==> src/rtl/pkt_noc_arbiter_if.sv <==
// Stream bundle for pkt_noc_arbiter: NUM_IN packed request streams in,
// one merged NoC injection stream out, plus arbiter status.
interface pkt_noc_arbiter_if #(
    parameter int unsigned DATA_WIDTH = 64,
    parameter int unsigned NUM_IN     = 4,
    parameter int unsigned NUM_NOC_VC = 2,
    parameter int unsigned NOC_RADIX  = 16
);
    localparam int unsigned EW = $clog2(DATA_WIDTH / 8);
    localparam int unsigned IW = $clog2(NUM_IN);
    localparam int unsigned VW = $clog2(NUM_NOC_VC);
    localparam int unsigned DW = $clog2(NOC_RADIX);

    // request side, input i occupies slice i of every packed bus
    logic [NUM_IN-1:0]            in_valid;
    logic [NUM_IN-1:0]            in_sop;
    logic [NUM_IN-1:0]            in_eop;
    logic [NUM_IN-1:0]            in_ready;
    logic [NUM_IN*DATA_WIDTH-1:0] in_data;
    logic [NUM_IN*EW-1:0]         in_empty;
    logic [NUM_IN*VW-1:0]         in_vc_id;
    logic [NUM_IN*DW-1:0]         in_noc_dst;

    // merged injection side
    logic                         out_valid;
    logic                         out_sop;
    logic                         out_eop;
    logic                         out_ready;
    logic [DATA_WIDTH-1:0]        out_data;
    logic [EW-1:0]                out_empty;
    logic [VW-1:0]                o_vc_id;
    logic [DW-1:0]                o_noc_dst;

    // status
    logic [IW-1:0]                o_grant;
    logic                         o_busy;
    logic [31:0]                  o_pkt_count;

    // source side: drives request streams and consumes the merged stream
    modport master (
        output in_valid, in_sop, in_eop, in_data, in_empty, in_vc_id, in_noc_dst,
        input  in_ready,
        input  out_valid, out_sop, out_eop, out_data, out_empty, o_vc_id, o_noc_dst,
        output out_ready,
        input  o_grant, o_busy, o_pkt_count
    );

    // arbiter side
    modport slave (
        input  in_valid, in_sop, in_eop, in_data, in_empty, in_vc_id, in_noc_dst,
        output in_ready,
        output out_valid, out_sop, out_eop, out_data, out_empty, o_vc_id, o_noc_dst,
        input  out_ready,
        output o_grant, o_busy, o_pkt_count
    );
endinterface

==> src/rtl/pkt_noc_arbiter.sv <==
// pkt_noc_arbiter: packet-granular round-robin merge of NUM_IN Avalon-ST
// streams onto one registered NoC injection stream. A granted packet owns
// the output from its SOP beat until its EOP beat is accepted.
module pkt_noc_arbiter #(
    parameter int unsigned DATA_WIDTH = 64,
    parameter int unsigned NUM_IN     = 4,
    parameter int unsigned NUM_NOC_VC = 2,
    parameter int unsigned NOC_RADIX  = 16
) (
    input  logic             clk,
    input  logic             reset,
    pkt_noc_arbiter_if.slave bus
);
    localparam int unsigned EW = $clog2(DATA_WIDTH / 8);
    localparam int unsigned IW = $clog2(NUM_IN);
    localparam int unsigned VW = $clog2(NUM_NOC_VC);
    localparam int unsigned DW = $clog2(NOC_RADIX);

    typedef enum logic [0:0] {
        ST_IDLE   = 1'b0,
        ST_LOCKED = 1'b1
    } state_t;

    state_t                r_state;
    logic [IW-1:0]         r_rr_ptr;
    logic [IW-1:0]         r_grant;
    logic                  r_busy;
    logic [31:0]           r_pkt_count;
    logic                  r_out_valid;
    logic                  r_out_sop;
    logic                  r_out_eop;
    logic [DATA_WIDTH-1:0] r_out_data;
    logic [EW-1:0]         r_out_empty;
    logic [VW-1:0]         r_vc_id;
    logic [DW-1:0]         r_noc_dst;

    logic                  w_load_ok;
    logic                  w_found;
    logic [IW-1:0]         w_winner;
    logic [IW-1:0]         w_idx;
    logic [IW-1:0]         w_sel;
    logic                  w_active;
    logic                  w_xfer;
    logic                  w_sop;
    logic                  w_eop;
    logic [DATA_WIDTH-1:0] w_data;
    logic [EW-1:0]         w_empty;
    logic [VW-1:0]         w_vc;
    logic [DW-1:0]         w_dst;

    // output stage can take a new beat when empty or being drained this cycle
    assign w_load_ok = !r_out_valid || bus.out_ready;

    // round-robin search for the first SOP request after the last winner
    always_comb begin
        w_found  = 1'b0;
        w_winner = '0;
        w_idx    = '0;
        for (int unsigned k = 1; k <= NUM_IN; k++) begin
            w_idx = IW'((32'(r_rr_ptr) + k) % NUM_IN);
            if (!w_found && bus.in_valid[w_idx] && bus.in_sop[w_idx]) begin
                w_found  = 1'b1;
                w_winner = w_idx;
            end
        end
    end

    // locked owner takes precedence; in IDLE only an SOP winner is eligible
    assign w_sel    = (r_state == ST_LOCKED) ? r_grant : w_winner;
    assign w_active = (r_state == ST_LOCKED) || w_found;
    assign w_xfer   = w_active && w_load_ok && bus.in_valid[w_sel];

    // beat and sideband of the selected input
    assign w_sop   = bus.in_sop[w_sel];
    assign w_eop   = bus.in_eop[w_sel];
    assign w_data  = bus.in_data[32'(w_sel) * DATA_WIDTH +: DATA_WIDTH];
    assign w_empty = bus.in_empty[32'(w_sel) * EW +: EW];
    assign w_vc    = bus.in_vc_id[32'(w_sel) * VW +: VW];
    assign w_dst   = bus.in_noc_dst[32'(w_sel) * DW +: DW];

    // only the selected input sees ready, and nobody does during reset
    always_comb begin
        bus.in_ready = '0;
        if (w_active && w_load_ok && !reset) begin
            bus.in_ready[w_sel] = 1'b1;
        end
    end

    // arbitration state, output register and status counters
    always_ff @(posedge clk or posedge reset) begin
        if (reset) begin
            r_state     <= ST_IDLE;
            r_rr_ptr    <= IW'(NUM_IN - 1);
            r_grant     <= '0;
            r_busy      <= 1'b0;
            r_pkt_count <= '0;
            r_out_valid <= 1'b0;
            r_out_sop   <= 1'b0;
            r_out_eop   <= 1'b0;
            r_out_data  <= '0;
            r_out_empty <= '0;
            r_vc_id     <= '0;
            r_noc_dst   <= '0;
        end else begin
            if (w_xfer) begin
                r_out_valid <= 1'b1;
                r_out_sop   <= w_sop;
                r_out_eop   <= w_eop;
                r_out_data  <= w_data;
                r_out_empty <= w_empty;
            end else if (bus.out_ready) begin
                r_out_valid <= 1'b0;
            end

            case (r_state)
                ST_IDLE: begin
                    if (w_xfer) begin
                        r_grant   <= w_winner;
                        r_vc_id   <= w_vc;
                        r_noc_dst <= w_dst;
                        if (w_eop) begin
                            r_rr_ptr    <= w_winner;
                            r_pkt_count <= r_pkt_count + 32'd1;
                        end else begin
                            r_state <= ST_LOCKED;
                            r_busy  <= 1'b1;
                        end
                    end
                end
                ST_LOCKED: begin
                    if (w_xfer && w_eop) begin
                        r_state     <= ST_IDLE;
                        r_busy      <= 1'b0;
                        r_rr_ptr    <= r_grant;
                        r_pkt_count <= r_pkt_count + 32'd1;
                    end
                end
                default: begin
                    r_state <= ST_IDLE;
                    r_busy  <= 1'b0;
                end
            endcase
        end
    end

    assign bus.out_valid   = r_out_valid;
    assign bus.out_sop     = r_out_sop;
    assign bus.out_eop     = r_out_eop;
    assign bus.out_data    = r_out_data;
    assign bus.out_empty   = r_out_empty;
    assign bus.o_vc_id     = r_vc_id;
    assign bus.o_noc_dst   = r_noc_dst;
    assign bus.o_grant     = r_grant;
    assign bus.o_busy      = r_busy;
    assign bus.o_pkt_count = r_pkt_count;
endmodule

==> src/flat_wrapper.sv <==
// flat-port wrapper written by rule: the top's interface ports become plain ports
module pkt_noc_arbiter_flat 
#(
    parameter int unsigned DATA_WIDTH = 64,
    parameter int unsigned NUM_IN     = 4,
    parameter int unsigned NUM_NOC_VC = 2,
    parameter int unsigned NOC_RADIX  = 16
)
  (clk, reset, bus_in_valid, bus_in_sop, bus_in_eop, bus_in_data, bus_in_empty, bus_in_vc_id, bus_in_noc_dst, bus_in_ready, bus_out_valid, bus_out_sop, bus_out_eop, bus_out_data, bus_out_empty, bus_o_vc_id, bus_o_noc_dst, bus_out_ready, bus_o_grant, bus_o_busy, bus_o_pkt_count);
  pkt_noc_arbiter_if #(.DATA_WIDTH(DATA_WIDTH), .NUM_IN(NUM_IN), .NUM_NOC_VC(NUM_NOC_VC), .NOC_RADIX(NOC_RADIX)) bus_i ();
  input  logic clk;
  input  logic reset;
  input wire logic [$bits(bus_i.in_valid)-1:0] bus_in_valid;
  input wire logic [$bits(bus_i.in_sop)-1:0] bus_in_sop;
  input wire logic [$bits(bus_i.in_eop)-1:0] bus_in_eop;
  input wire logic [$bits(bus_i.in_data)-1:0] bus_in_data;
  input wire logic [$bits(bus_i.in_empty)-1:0] bus_in_empty;
  input wire logic [$bits(bus_i.in_vc_id)-1:0] bus_in_vc_id;
  input wire logic [$bits(bus_i.in_noc_dst)-1:0] bus_in_noc_dst;
  output wire logic [$bits(bus_i.in_ready)-1:0] bus_in_ready;
  output wire logic [$bits(bus_i.out_valid)-1:0] bus_out_valid;
  output wire logic [$bits(bus_i.out_sop)-1:0] bus_out_sop;
  output wire logic [$bits(bus_i.out_eop)-1:0] bus_out_eop;
  output wire logic [$bits(bus_i.out_data)-1:0] bus_out_data;
  output wire logic [$bits(bus_i.out_empty)-1:0] bus_out_empty;
  output wire logic [$bits(bus_i.o_vc_id)-1:0] bus_o_vc_id;
  output wire logic [$bits(bus_i.o_noc_dst)-1:0] bus_o_noc_dst;
  input wire logic [$bits(bus_i.out_ready)-1:0] bus_out_ready;
  output wire logic [$bits(bus_i.o_grant)-1:0] bus_o_grant;
  output wire logic [$bits(bus_i.o_busy)-1:0] bus_o_busy;
  output wire logic [$bits(bus_i.o_pkt_count)-1:0] bus_o_pkt_count;
  assign bus_i.in_valid = bus_in_valid;
  assign bus_i.in_sop = bus_in_sop;
  assign bus_i.in_eop = bus_in_eop;
  assign bus_i.in_data = bus_in_data;
  assign bus_i.in_empty = bus_in_empty;
  assign bus_i.in_vc_id = bus_in_vc_id;
  assign bus_i.in_noc_dst = bus_in_noc_dst;
  assign bus_in_ready = bus_i.in_ready;
  assign bus_out_valid = bus_i.out_valid;
  assign bus_out_sop = bus_i.out_sop;
  assign bus_out_eop = bus_i.out_eop;
  assign bus_out_data = bus_i.out_data;
  assign bus_out_empty = bus_i.out_empty;
  assign bus_o_vc_id = bus_i.o_vc_id;
  assign bus_o_noc_dst = bus_i.o_noc_dst;
  assign bus_i.out_ready = bus_out_ready;
  assign bus_o_grant = bus_i.o_grant;
  assign bus_o_busy = bus_i.o_busy;
  assign bus_o_pkt_count = bus_i.o_pkt_count;
  pkt_noc_arbiter #(.DATA_WIDTH(DATA_WIDTH), .NUM_IN(NUM_IN), .NUM_NOC_VC(NUM_NOC_VC), .NOC_RADIX(NOC_RADIX)) u_core (.clk(clk), .reset(reset), .bus(bus_i));
endmodule
==> config.mk <==
export PLATFORM = ihp-sg13g2
export DESIGN_NAME = pkt_noc_arbiter_flat
export DESIGN_NICKNAME = d
export VERILOG_FILES = /design/src/rtl/pkt_noc_arbiter_if.sv /design/src/rtl/pkt_noc_arbiter.sv /design/src/flat_wrapper.sv
export SDC_FILE = /design/constraint.sdc
export NUM_CORES = 1
export LEC_CHECK = 0
export ABC_CLOCK_PERIOD_IN_PS = 2800
export BUFFER_PORTS_ARGS = -buffer_cell sg13g2_buf_2
export CAP_MARGIN = 20
export CELL_PAD_IN_SITES_DETAIL_PLACEMENT = 1
export CELL_PAD_IN_SITES_GLOBAL_PLACEMENT = 1
export CORE_MARGIN = 20
export CORE_UTILIZATION = 35
export CTS_CLUSTER_SIZE = 7
export DETAILED_ROUTE_END_ITERATION = 10
export PLACE_DENSITY = 0.86
export SETUP_SLACK_MARGIN = 0.3
export SLEW_MARGIN = 20
export SYNTH_ARGS = -nofsm -noshare
export SYNTH_HDL_FRONTEND = slang
export SYNTH_SLANG_ARGS = --single-unit
==> constraint.sdc <==
create_clock -name clk -period 2.8 [get_ports clk]
set_input_delay 0 -clock clk [delete_from_list [all_inputs] [get_ports clk]]
set_output_delay 0 -clock clk [all_outputs]
set_load 0.01 [all_outputs]
==> flow_results.xml, run 1 <==
<?xml version="1.0" encoding="UTF-8"?>
<metrics>
  <group name="route">
    <metric name="antenna_violation_net_count_after_detailed_routing" unit="">0</metric>
    <metric name="num_vias" unit="">10100</metric>
    <metric name="remaining_drc_errors" unit="">0</metric>
    <metric name="detailedRoute.firstIterationViolations" unit="">1209</metric>
    <metric name="post_drt_via_cell_ratio" unit="">6.83</metric>
    <metric name="1st_pass_router_iterations" unit="">5</metric>
    <metric name="detail_route.wl_per_cell" unit="um">47.1</metric>
    <metric name="wl" unit="um">69500</metric>
  </group>
  <group name="final_layout">
    <metric name="mostFrequentLayoutCells" unit="">sg13g2_buf_2 (428), sg13g2_dlygate4sd3_1 (257), sg13g2_mux2_1 (148)</metric>
    <metric name="fin_area" unit="um2">22200</metric>
    <metric name="fill_cells" unit="">2240</metric>
    <metric name="layout-drive-gt1-share" unit="%">33.1</metric>
    <metric name="finish.net_count" unit="">1764</metric>
    <metric name="mostFrequentLayoutCell" unit="">sg13g2_buf_2</metric>
    <metric name="sequential_cell_area" unit="um2">5540</metric>
    <metric name="area_delta_synth_final" unit="%">78.0</metric>
    <metric name="area_taken_by_multi_input_logic_gates" unit="um2">5910</metric>
  </group>
  <group name="grt">
    <metric name="grt_pass1_vias" unit="">9421</metric>
    <metric name="grt_overflow" unit="">0</metric>
    <metric name="globalRouteTotalUtil" unit="%">16.4</metric>
    <metric name="maximum_number_of_pins_on_one_net_before_global_route_repair" unit="">17</metric>
    <metric name="grt_antenna_before_repair" unit="">1</metric>
    <metric name="grt_first_pass_wirelength" unit="um">90600</metric>
  </group>
  <group name="power">
    <metric name="pwr_density_cell" unit="nW/um2">478</metric>
    <metric name="max_ir_drop_vdd" unit="mV">7.49</metric>
    <metric name="power.switching_fraction" unit="%">32.7</metric>
    <metric name="internal-power" unit="mW">7.12</metric>
    <metric name="total_power" unit="mW">10.6</metric>
    <metric name="seq_power_share" unit="%">32.1</metric>
    <metric name="p_clk_share" unit="%">23.0</metric>
    <metric name="switching_power" unit="mW">3.46</metric>
    <metric name="comb_power_share" unit="%">44.9</metric>
    <metric name="leakage" unit="nW">854</metric>
  </group>
  <group name="sta">
    <metric name="fin_tns_setup" unit="ns">0</metric>
    <metric name="report.final.setup_viol" unit="">0</metric>
    <metric name="hold_slack" unit="ns">-0.0164</metric>
    <metric name="fin_worst_skew" unit="ns">0.00845</metric>
    <metric name="timing_worst_slew_pin_value" unit="ns">0.369</metric>
    <metric name="rsz0062_at_grt" unit="">yes</metric>
    <metric name="drv_fanout" unit="">1</metric>
    <metric name="finalMaxSlewViolations" unit="">0</metric>
    <metric name="period_share" unit="%">89.7</metric>
    <metric name="fmax" unit="GHz">0.398</metric>
    <metric name="period_needed" unit="ns">2.51</metric>
    <metric name="finalHoldViolCount" unit="">2</metric>
    <metric name="max_slew_margin" unit="%">85.3</metric>
  </group>
  <group name="critical_path">
    <metric name="critical_path_class" unit="">register to register</metric>
    <metric name="ff2ff_setup_slack" unit="ns">0.29</metric>
    <metric name="critical_path_arrival" unit="ns">2.73</metric>
    <metric name="worstSetupStartpointType" unit="">register</metric>
    <metric name="critPathMaxFanout" unit="">8</metric>
    <metric name="reg2regPathDepth" unit="">11</metric>
    <metric name="r2r_end" unit="">u_core.bus.out_data[49]$_DFFE_PP0P_</metric>
    <metric name="crit-reg2reg-launch" unit="">u_core.r_rr_ptr[1]$_DFFE_PP1P_</metric>
    <metric name="worst_ep_required_time" unit="ns">3.02</metric>
    <metric name="worst_setup_path_end_kind" unit="">register</metric>
  </group>
  <group name="floorplan">
    <metric name="placement_rows" unit="">49</metric>
    <metric name="starting_density" unit="%">35.7</metric>
    <metric name="floorplan.die.height" unit="um">229</metric>
    <metric name="num_tap_cells" unit="">0</metric>
    <metric name="pin_count" unit="">417</metric>
    <metric name="design.die.area" unit="um2">52200</metric>
    <metric name="core_region_area" unit="um2">34900</metric>
    <metric name="fp.dieW" unit="um">229</metric>
  </group>
  <group name="place">
    <metric name="routabilityCongestion" unit="">0.627</metric>
    <metric name="placement.cell_area" unit="um2">16300</metric>
    <metric name="dp_hpwl" unit="um">37100</metric>
    <metric name="io_buffers" unit="">416</metric>
  </group>
  <group name="clock_network">
    <metric name="tritoncts_num_sinks" unit="">113</metric>
    <metric name="cts-htree-levels" unit="">5</metric>
    <metric name="path_clk_slew" unit="ns">0.03</metric>
    <metric name="cts_tree" unit="">built</metric>
    <metric name="clock_root_buffer" unit="">sg13g2_buf_8</metric>
    <metric name="clk-insertion-delay-late" unit="ns">0.37</metric>
    <metric name="cts_buffer_depth" unit="">3</metric>
    <metric name="cts_made_buffers" unit="">49</metric>
  </group>
  <group name="job">
    <metric name="reported_max_cap_violation_count" unit="">0</metric>
  </group>
  <group name="synthesis">
    <metric name="synth.avg_cell_area" unit="um2">17.9</metric>
    <metric name="synth_nets" unit="">997</metric>
    <metric name="synth_sequential_area_ratio" unit="%">44.5</metric>
    <metric name="postSynthCellCount" unit="">694</metric>
    <metric name="synth-warning-count" unit="">1</metric>
    <metric name="yosys_register_bits" unit="">113</metric>
    <metric name="synth.cell_area" unit="um2">12400</metric>
    <metric name="synth_cell_types" unit="">29</metric>
  </group>
  <group name="min_path">
    <metric name="hp-start" unit="">bus_in_data[90]</metric>
    <metric name="min_path_type" unit="">input pin to register</metric>
    <metric name="hold-path-endpoint" unit="">u_core.bus.out_data[26]$_DFFE_PP0P_</metric>
    <metric name="worstHoldPathCells" unit="">4</metric>
  </group>
  <group name="run_status">
    <metric name="outcome" unit="">finished with violations</metric>
    <metric name="failing_checks" unit="">negative hold slack, max-fanout violations</metric>
  </group>
</metrics>
[metrics by stage]
stage | setup slack [ns] | util (%) | std cells
final | 0.289 | 63.6 | 1475
after CTS | 0.320 | 62.6 | 1453
after floorplan | 0.653 | - | 694
after global placement | 0.819 | 46.7 | 1145
after detailed placement | 0.685 | 46.7 | 1146
after global routing | 0.225 | 63.6 | 1475
[cells in the mapped netlist]
cell | n | area (um2)
sg13g2_nor2b_1 | 4 | 36.3
sg13g2_and4_2 | 2 | 32.7
sg13g2_and2_1 | 11 | 99.8
sg13g2_buf_8 | 8 | 189
sg13g2_or2_1 | 3 | 27.2
sg13g2_xnor2_1 | 31 | 450
sg13g2_buf_2 | 20 | 181
sg13g2_mux2_2 | 1 | 20.0
sg13g2_dfrbpq_1 | 113 | 5540
sg13g2_inv_1 | 73 | 397
sg13g2_nand2b_1 | 3 | 27.2
sg13g2_xor2_1 | 1 | 14.5
sg13g2_and3_1 | 7 | 88.9
sg13g2_nand4_1 | 10 | 109
sg13g2_a21oi_1 | 9 | 81.6
sg13g2_a221oi_1 | 4 | 58.1
sg13g2_a21o_1 | 6 | 76.2
sg13g2_mux4_1 | 1 | 38.1
sg13g2_nor2_1 | 12 | 87.1
sg13g2_buf_16 | 1 | 45.4
sg13g2_and4_1 | 6 | 87.1
sg13g2_nand3_1 | 21 | 191
sg13g2_buf_4 | 4 | 58.1
sg13g2_a22oi_1 | 76 | 824
sg13g2_buf_1 | 20 | 145
sg13g2_nand2_1 | 25 | 181
sg13g2_mux2_1 | 148 | 2690
sg13g2_nand3b_1 | 1 | 12.7
sg13g2_o21ai_1 | 73 | 662
[worst max-delay path, cell delays in order (launching register included)]
cell and delay (ns):
sg13g2_dfrbpq_1 0.24, sg13g2_and3_1 0.15, sg13g2_o21ai_1 0.06, sg13g2_a221oi_1 0.25, sg13g2_buf_1 0.16, sg13g2_a21oi_2 0.14
sg13g2_buf_4 0.15, sg13g2_mux2_1 0.13, sg13g2_dlygate4sd3_1 0.40, sg13g2_a22oi_1 0.13, sg13g2_dlygate4sd3_1 0.43, sg13g2_o21ai_1 0.12
[how the worst max path moves through the flow]
stage,startpoint,endpoint,slack [ns],depth (start not counted)
2_1_floorplan,reset,u_core.bus.o_busy$_DFFE_PP0P_,0.65,1
3_3_place_gp,u_core.r_rr_ptr[1]$_DFFE_PP1P_,u_core.bus.out_data[18]$_DFFE_PP0P_,0.82,9
3_5_place_dp,u_core.r_rr_ptr[1]$_DFFE_PP1P_,u_core.bus.out_data[10]$_DFFE_PP0P_,0.68,10
4_1_cts,u_core.r_rr_ptr[1]$_DFFE_PP1P_,u_core.bus.o_noc_dst[3]$_DFFE_PP0P_,0.32,10
5_1_grt,u_core.r_rr_ptr[1]$_DFFE_PP1P_,u_core.bus.o_noc_dst[1]$_DFFE_PP0P_,0.23,10
6_report,u_core.r_rr_ptr[1]$_DFFE_PP1P_,u_core.bus.out_data[49]$_DFFE_PP0P_,0.29,11
[sequential cells by signal, indices dropped and copies added, names as in the netlist]
| name | cells |
|---|---|
| u_core.bus.o_busy | 1 |
| u_core.r_rr_ptr | 2 |
| u_core.bus.o_pkt_count | 32 |
| u_core.bus.o_vc_id | 1 |
| u_core.bus.o_grant | 2 |
| u_core.bus.out_data | 64 |
| u_core.bus.o_noc_dst | 4 |
| u_core.bus.out_valid | 1 |
| u_core.bus.out_sop | 1 |
| u_core.bus.out_eop | 1 |
| u_core.r_state | 1 |
| u_core.bus.out_empty | 3 |
[kinds of logic (layout without fill, tap and decap cells)]
logic type / after synthesis / after routing / synth area share (%)
AO/OA/AOI/OAI: 168 / 168 / 13.7
multiplexers: 150 / 150 / 22.0
buffers and inverters: 126 / 906 / 8.17
flip-flops: 113 / 113 / 44.5
AND/OR/NAND/NOR: 105 / 105 / 7.87
XOR/XNOR: 32 / 32 / 3.73
other: 0 / 1 / 0
[power groups by stage]
| stage | combinational [mW] | clock, mW | sequential [mW] |
|---|---|---|---|
| final | 4.75 | 2.44 | 3.40 |
| after global routing | 4.98 | 2.53 | 3.42 |
| after CTS | 4.15 | 2.40 | 3.32 |
| after detailed placement | 3.36 | 0 | 3.32 |
| after global placement | 3.27 | 0 | 3.30 |
| after floorplan | 2.12 | 0 | 3.39 |
[metal layers]
metal | global-route usage [%] | wire (um)
Metal4 | 5.54 | 10500
Metal2 | 44.7 | 35400
Metal3 | 19.0 | 23600
Metal5 | 0 | 59
[timing repair]
| action | CTS | global route |
|---|---|---|
| setup buffers | 0 | 6 |
| endpoints found under the hold margin | 74 | 9 |
| endpoints found under the setup margin | 0 | 60 |
| hold buffers | 243 | 15 |
| gates resized for setup | 0 | 11 |
[cell type report]
class	count	share of cell area, %
flip-flops and latches	113	25.0
clock inverters	15	0.369
clock buffers	49	6.79
repair buffers	769	39.3
multi-input cells	455	26.7
inverters	73	1.79
diodes	1	0.0246
Power figures use the tool's default switching activity.
==> run 2, diff against run 1 <==
CORE_UTILIZATION = 36   (was 35)
PLACE_DENSITY = 0.88   (was 0.86)
==> run 2 against run 1 <==
Clock skew barely moved. Non-clock buffer count is 1 higher. Combinational power decreased by 4.8%. Largest power group unchanged. Wire length increased by 1.4%. First-iteration DRC count is 2.2% lower. Largest cell class unchanged. Register-to-register slack better by 0.09 ns. The flow still finishes with violations (negative hold slack, max-fanout violations).
==> flow_results.xml, run 2 (synthesis results as in run 1) <==
<?xml version="1.0" encoding="UTF-8"?>
<metrics>
  <group name="final_layout">
    <metric name="post_layout_utilization_of_the_core" unit="%">65.8</metric>
    <metric name="mostFrequentLayoutCell" unit="">sg13g2_buf_2</metric>
    <metric name="largest_reg_flops" unit="">64</metric>
    <metric name="layout.cells.non_filler" unit="">1476</metric>
    <metric name="finish.net_count" unit="">1765</metric>
    <metric name="mostFrequentLayoutCells" unit="">sg13g2_buf_2 (424), sg13g2_dlygate4sd3_1 (260), sg13g2_mux2_1 (148)</metric>
    <metric name="area_delta_synth_final" unit="%">78.3</metric>
    <metric name="fin_area" unit="um2">22200</metric>
    <metric name="layout-drive-gt1-share" unit="%">32.8</metric>
  </group>
  <group name="critical_path">
    <metric name="worst_ep_required_time" unit="ns">3.03</metric>
    <metric name="crit_chain" unit="">and3_1 &gt; o21ai_1 &gt; a221oi_1 &gt; buf_1 &gt; a21oi_2 &gt; buf_1 &gt; buf_1 &gt; mux2_1 &gt; dlygate4sd3_1 &gt; a22oi_1 &gt; o21ai_1</metric>
    <metric name="critical_path_arrival" unit="ns">2.65</metric>
    <metric name="cpMostUsedCell" unit="">sg13g2_buf_1</metric>
    <metric name="timing.critical_path.slowest_cell_delay" unit="ns">0.42</metric>
    <metric name="critical_path_class" unit="">register to register</metric>
    <metric name="worst_setup_path_end_kind" unit="">register</metric>
    <metric name="critPathMaxFanout" unit="">8</metric>
    <metric name="worstSetupStartpointType" unit="">register</metric>
    <metric name="reg2regPathDepth" unit="">11</metric>
    <metric name="cpMaxStageDelayCell" unit="">sg13g2_dlygate4sd3_1</metric>
  </group>
  <group name="sta">
    <metric name="rsz0062_at_grt" unit="">no</metric>
    <metric name="finalHoldViolCount" unit="">1</metric>
    <metric name="finalMaxSlewViolations" unit="">0</metric>
    <metric name="period_share" unit="%">86.4</metric>
    <metric name="fin_tns_setup" unit="ns">0</metric>
    <metric name="fmax" unit="GHz">0.413</metric>
    <metric name="hold_slack" unit="ns">-0.000979</metric>
    <metric name="final_critical_path_setup_slack" unit="ns">0.380</metric>
    <metric name="fin_worst_skew" unit="ns">0.00888</metric>
    <metric name="timing_worst_slew_pin_value" unit="ns">0.522</metric>
    <metric name="max_slew_margin" unit="%">79.2</metric>
    <metric name="period_needed" unit="ns">2.42</metric>
    <metric name="drv_fanout" unit="">1</metric>
    <metric name="report.final.setup_viol" unit="">0</metric>
  </group>
  <group name="run_status">
    <metric name="outcome" unit="">finished with violations</metric>
    <metric name="failing_checks" unit="">negative hold slack, max-fanout violations</metric>
  </group>
  <group name="grt">
    <metric name="grt_first_pass_wirelength" unit="um">94800</metric>
    <metric name="globalRouteTotalUtil" unit="%">17.6</metric>
    <metric name="grt_antenna_before_repair" unit="">1</metric>
    <metric name="grt_pass1_vias" unit="">9655</metric>
    <metric name="grt_overflow" unit="">0</metric>
    <metric name="maximum_number_of_pins_on_one_net_before_global_route_repair" unit="">17</metric>
  </group>
  <group name="place">
    <metric name="dp_worst_setup_slack" unit="ns">0.544</metric>
    <metric name="io_buffers" unit="">416</metric>
    <metric name="placed_cells" unit="">1143</metric>
    <metric name="placement.cell_area" unit="um2">16300</metric>
    <metric name="routabilityCongestion" unit="">0.633</metric>
    <metric name="dp_hpwl" unit="um">37700</metric>
  </group>
  <group name="power">
    <metric name="internal-power" unit="mW">6.96</metric>
    <metric name="p_clk_share" unit="%">23.8</metric>
    <metric name="pwr_density_cell" unit="nW/um2">468</metric>
    <metric name="seq_power_share" unit="%">32.7</metric>
    <metric name="leakage" unit="nW">777</metric>
    <metric name="power.switching_fraction" unit="%">32.9</metric>
    <metric name="max_ir_drop_vdd" unit="mV">10.1</metric>
    <metric name="comb_power_share" unit="%">43.6</metric>
    <metric name="switching_power" unit="mW">3.42</metric>
  </group>
  <group name="floorplan">
    <metric name="fp.dieW" unit="um">226</metric>
    <metric name="design.die.area" unit="um2">51000</metric>
    <metric name="floorplan.die.height" unit="um">226</metric>
    <metric name="placement_rows" unit="">48</metric>
    <metric name="starting_density" unit="%">36.9</metric>
    <metric name="core_region_area" unit="um2">33700</metric>
    <metric name="num_tap_cells" unit="">0</metric>
    <metric name="pin_count" unit="">417</metric>
  </group>
  <group name="clock_network">
    <metric name="cts_buffer_depth" unit="">3</metric>
    <metric name="path_clk_slew" unit="ns">0.03</metric>
    <metric name="cts-htree-levels" unit="">5</metric>
    <metric name="clock_root_buffer" unit="">sg13g2_buf_8</metric>
    <metric name="cts_made_buffers" unit="">49</metric>
    <metric name="cts_tree" unit="">built</metric>
    <metric name="clk-insertion-delay-late" unit="ns">0.37</metric>
    <metric name="tritoncts_num_sinks" unit="">113</metric>
  </group>
  <group name="route">
    <metric name="post_drt_via_cell_ratio" unit="">6.87</metric>
    <metric name="metal4_wl" unit="um">10900</metric>
    <metric name="dr_wl_metal3" unit="um">23200</metric>
    <metric name="wl" unit="um">70500</metric>
    <metric name="num_vias" unit="">10100</metric>
    <metric name="detailedRoute.firstIterationViolations" unit="">1183</metric>
    <metric name="drt-metal2-wl" unit="um">36300</metric>
    <metric name="antenna_violation_net_count_after_detailed_routing" unit="">0</metric>
    <metric name="1st_pass_router_iterations" unit="">5</metric>
    <metric name="detail_route.wl_per_cell" unit="um">47.8</metric>
    <metric name="remaining_drc_errors" unit="">0</metric>
  </group>
  <group name="job">
    <metric name="reported_max_cap_violation_count" unit="">0</metric>
  </group>
  <group name="min_path">
    <metric name="min_path_type" unit="">input pin to register</metric>
    <metric name="worstHoldPathCells" unit="">4</metric>
  </group>
</metrics>
run 2: cell count changes in the layout (fill, tap and decap cells not counted), sizes merged:
cell         delta
dlygate4sd3     +3
dlygate4sd2     -1
buf             -1
run 2: worst max-delay path: cells and delay by family (launching register included):
family                 cells  cell delay (ns)
buffers and inverters      4             1.03
DFF                        1             0.24
AOI/OAI and AO/OA          5             0.66
muxes                      1             0.19
and+or+nand+nor            1             0.16
run 2: worst paths after layout:
| check | from | endpoint | slack, ns |
|---|---|---|---|
| worst min-delay path | bus_in_data[183] | u_core.bus.out_data[55]$_DFFE_PP0P_ | -0.001 |
| min in group asynchronous | reset | u_core.bus.o_grant[0]$_DFFE_PP0P_ | 0.39 |
| worst min register to register | u_core.bus.o_pkt_count[15]$_DFFE_PP0P_ | u_core.bus.o_pkt_count[15]$_DFFE_PP0P_ | 0.29 |
| worst max-delay path | u_core.r_rr_ptr[1]$_DFFE_PP1P_ | u_core.bus.out_data[12]$_DFFE_PP0P_ | 0.38 |
| max in group asynchronous | reset | u_core.bus.out_data[47]$_DFFE_PP0P_ | 1.54 |
| worst max register to register | u_core.r_rr_ptr[1]$_DFFE_PP1P_ | u_core.bus.out_data[12]$_DFFE_PP0P_ | 0.38 |
run 2: layout make-up:
| cell class | instances | area [um2] |
|---|---|---|
| clock buffer | 49 | 1500 |
| timing repair buffer | 770 | 8750 |
| inverter | 73 | 397 |
| sequential | 113 | 5540 |
| antenna | 1 | 5.44 |
| multi-input combinational | 455 | 5910 |
| fill | 2162 | 11500 |
| clock inverter | 15 | 81.6 |
run 2: layer usage:
metal | up-vias | share of wire (%) | GRT usage, %
Metal1 | 4116 | - | -
Metal2 | 5110 | 52 | 48.8
Metal3 | 900 | 33 | 19.8
Metal4 | 14 | 16 | 5.72
Metal5 | - | 0.038 | 0
run 2: through the flow:
step | power [mW] | hold slack [ns]
after floorplan | 5.51 | 0.122
after global placement | 6.58 | 0.244
after detailed placement | 6.70 | 0.245
after CTS | 9.71 | -0.0757
after global routing | 10.7 | -0.00319
final | 10.4 | -0.000979
run 2: what timing repair did:
action | in CTS | in global routing
hold buffers | 242 | 18
endpoints found under the hold margin | 76 | 14
endpoints found under the setup margin | 0 | 60
setup buffers | 0 | 8
resized for setup | 0 | 10
run 2: power groups by stage:
stage          registers, mW  logic (mW)  clock network [mW]
2_1_floorplan           3.39        2.12                   0
3_3_place_gp            3.31        3.27                   0
3_5_place_dp            3.33        3.37                   0
4_1_cts                 3.33        4.00                2.39
5_1_grt                 3.43        4.75                2.55
6_report                3.39        4.52                2.47
==> run 3, diff against run 2 <==
REMOVE_ABC_BUFFERS = 1   (was not set)
==> run 3 against run 2 <==
The run still ends with negative hold slack, max-fanout violations unresolved. Final cell count down 0.14%. Critical path depth unchanged. Utilization down 0.18 points.
==> flow_results.xml, run 3 (synthesis results as in run 1) <==
<?xml version="1.0" encoding="UTF-8"?>
<metrics>
  <group name="grt">
    <metric name="grt_pass1_vias" unit="">9659</metric>
    <metric name="globalRouteTotalUtil" unit="%">16.0</metric>
    <metric name="grt_first_pass_wirelength" unit="um">88500</metric>
    <metric name="maximum_number_of_pins_on_one_net_before_global_route_repair" unit="">17</metric>
    <metric name="grt_antenna_before_repair" unit="">1</metric>
    <metric name="grt_overflow" unit="">0</metric>
  </group>
  <group name="floorplan">
    <metric name="num_tap_cells" unit="">0</metric>
    <metric name="floorplan.die.height" unit="um">226</metric>
    <metric name="core_region_area" unit="um2">33700</metric>
    <metric name="placement_rows" unit="">48</metric>
    <metric name="starting_density" unit="%">36.9</metric>
    <metric name="design.die.area" unit="um2">51000</metric>
    <metric name="fp.dieW" unit="um">226</metric>
    <metric name="pin_count" unit="">417</metric>
  </group>
  <group name="min_path">
    <metric name="min_path_type" unit="">input pin to register</metric>
  </group>
  <group name="final_layout">
    <metric name="largest_reg_flops" unit="">64</metric>
    <metric name="fill_cells" unit="">2155</metric>
    <metric name="finish.net_count" unit="">1764</metric>
    <metric name="post_layout_utilization_of_the_core" unit="%">65.6</metric>
    <metric name="sequential_cell_area" unit="um2">5540</metric>
    <metric name="area_taken_by_multi_input_logic_gates" unit="um2">5910</metric>
    <metric name="mostFrequentLayoutCell" unit="">sg13g2_buf_2</metric>
    <metric name="num_antenna_cells" unit="">0</metric>
    <metric name="layout-drive-gt1-share" unit="%">32.6</metric>
    <metric name="area_delta_synth_final" unit="%">77.8</metric>
    <metric name="mostFrequentLayoutCells" unit="">sg13g2_buf_2 (424), sg13g2_dlygate4sd3_1 (258), sg13g2_mux2_1 (148)</metric>
  </group>
  <group name="route">
    <metric name="top_layer" unit="">Metal5</metric>
    <metric name="antenna_violation_net_count_after_detailed_routing" unit="">0</metric>
    <metric name="detailedRoute.firstIterationViolations" unit="">899</metric>
    <metric name="num_vias" unit="">9820</metric>
    <metric name="detail_route.wl_per_cell" unit="um">45.9</metric>
    <metric name="1st_pass_router_iterations" unit="">5</metric>
    <metric name="metal4_wl" unit="um">7840</metric>
    <metric name="wl" unit="um">67600</metric>
    <metric name="remaining_drc_errors" unit="">0</metric>
    <metric name="dr_wl_metal3" unit="um">27400</metric>
    <metric name="post_drt_via_cell_ratio" unit="">6.66</metric>
    <metric name="drt-metal2-wl" unit="um">32200</metric>
  </group>
  <group name="clock_network">
    <metric name="clk-insertion-delay-late" unit="ns">0.37</metric>
    <metric name="path_clk_slew" unit="ns">0.03</metric>
    <metric name="cts_made_buffers" unit="">49</metric>
    <metric name="clock_root_buffer" unit="">sg13g2_buf_8</metric>
    <metric name="cts_buffer_depth" unit="">3</metric>
    <metric name="cts-htree-levels" unit="">5</metric>
    <metric name="cts_tree" unit="">built</metric>
    <metric name="tritoncts_num_sinks" unit="">113</metric>
  </group>
  <group name="sta">
    <metric name="finalHoldViolCount" unit="">1</metric>
    <metric name="timing_worst_slew_pin_value" unit="ns">0.612</metric>
    <metric name="fmax" unit="GHz">0.405</metric>
    <metric name="period_needed" unit="ns">2.47</metric>
    <metric name="max_slew_margin" unit="%">75.6</metric>
    <metric name="rsz0062_at_grt" unit="">no</metric>
    <metric name="hold_slack" unit="ns">-0.00363</metric>
    <metric name="period_share" unit="%">88.1</metric>
    <metric name="fin_worst_skew" unit="ns">0.0101</metric>
    <metric name="finalMaxSlewViolations" unit="">0</metric>
    <metric name="drv_fanout" unit="">1</metric>
    <metric name="report.final.setup_viol" unit="">0</metric>
  </group>
  <group name="power">
    <metric name="max_ir_drop_vdd" unit="mV">6.33</metric>
    <metric name="leakage" unit="nW">781</metric>
    <metric name="pwr_density_cell" unit="nW/um2">479</metric>
    <metric name="total_power" unit="mW">10.6</metric>
  </group>
  <group name="critical_path">
    <metric name="worst_setup_path_end_kind" unit="">register</metric>
    <metric name="critical_path_class" unit="">register to register</metric>
    <metric name="critPathMaxFanout" unit="">8</metric>
    <metric name="worstSetupStartpointType" unit="">register</metric>
    <metric name="worst_ep_required_time" unit="ns">3.02</metric>
    <metric name="critical_path_arrival" unit="ns">2.68</metric>
  </group>
  <group name="job">
    <metric name="reported_max_cap_violation_count" unit="">0</metric>
  </group>
  <group name="place">
    <metric name="routabilityCongestion" unit="">0.659</metric>
    <metric name="dp_hpwl" unit="um">35900</metric>
    <metric name="io_buffers" unit="">416</metric>
  </group>
  <group name="run_status">
    <metric name="outcome" unit="">finished with violations</metric>
    <metric name="failing_checks" unit="">negative hold slack, max-fanout violations</metric>
  </group>
</metrics>
[run 3: worst paths after layout]
kind | start | to | slack [ns] | cells past startpoint
max | u_core.r_rr_ptr[1]$_DFFE_PP1P_ | u_core.bus.out_data[12]$_DFFE_PP0P_ | 0.33 | 11
min | bus_in_data[10] | u_core.bus.out_data[10]$_DFFE_PP0P_ | -0.004 | 4
max reg2reg | u_core.r_rr_ptr[1]$_DFFE_PP1P_ | u_core.bus.out_data[12]$_DFFE_PP0P_ | 0.33 | 11
min reg2reg | u_core.bus.o_pkt_count[24]$_DFFE_PP0P_ | u_core.bus.o_pkt_count[24]$_DFFE_PP0P_ | 0.29 | 1
max in group asynchronous | reset | u_core.bus.out_empty[0]$_DFFE_PP0P_ | 1.93 | 5
min in group asynchronous | reset | u_core.bus.out_eop$_DFFE_PP0P_ | 0.11 | 3
[run 3: routing by layer]
| metal | track usage (%) | up-vias |
|---|---|---|
| Metal5 | 0 | - |
| Metal3 | 23.2 | 762 |
| Metal2 | 39.9 | 4930 |
| Metal4 | 3.13 | 11 |
| Metal1 | - | 4117 |
[run 3: what timing repair did]
action / 4_1_cts / 5_1_grt
endpoints found under the setup margin: 0 / 61
setup buffers: 0 / 6
hold buffers: 244 / 14
gates resized for setup: 0 / 5
hold endpoints to repair: 74 / 8
[run 3: per-stage QoR]
step / setup TNS, ns / cell area (um2) / hold slack, ns / instances / worst slack, ns
4_1_cts: 0 / 21800 / -0.0872 / 1454 / 0.318
3_3_place_gp: 0 / 16200 / 0.244 / 1145 / 0.701
6_report: 0 / 22100 / -0.00363 / 1474 / 0.333
5_1_grt: 0 / 22100 / -0.00961 / 1474 / 0.203
3_5_place_dp: 0 / 16300 / 0.245 / 1146 / 0.624
2_1_floorplan: -73.64 / 11800 / 0.122 / 641 / -0.840
[run 3: power breakdown]
part | internal [mW] | switching (mW) | total (mW)
Sequential | 3.08 | 0.358 | 3.43
Combinational | 2.29 | 2.41 | 4.70
Clock | 1.71 | 0.762 | 2.47
Total | 7.07 | 3.53 | 10.6
[run 3: layout make-up]
| type | count | share of cell area, % |
|---|---|---|
| sequential | 113 | 25.0 |
| clock buffer | 49 | 6.80 |
| multi-input combinational | 455 | 26.7 |
| clock inverter | 15 | 0.369 |
| inverter | 73 | 1.80 |
| timing repair buffer | 769 | 39.3 |
[run 3: critical path, stage by stage, from the launching register on]
cell	delay, ns
sg13g2_dfrbpq_1	0.24
sg13g2_and3_1	0.15
sg13g2_o21ai_1	0.06
sg13g2_a221oi_1	0.16
sg13g2_buf_2	0.14
sg13g2_a21o_2	0.18
sg13g2_buf_2	0.20
sg13g2_buf_1	0.27
sg13g2_mux2_1	0.25
sg13g2_dlygate4sd3_1	0.43
sg13g2_a22oi_1	0.12
sg13g2_o21ai_1	0.13
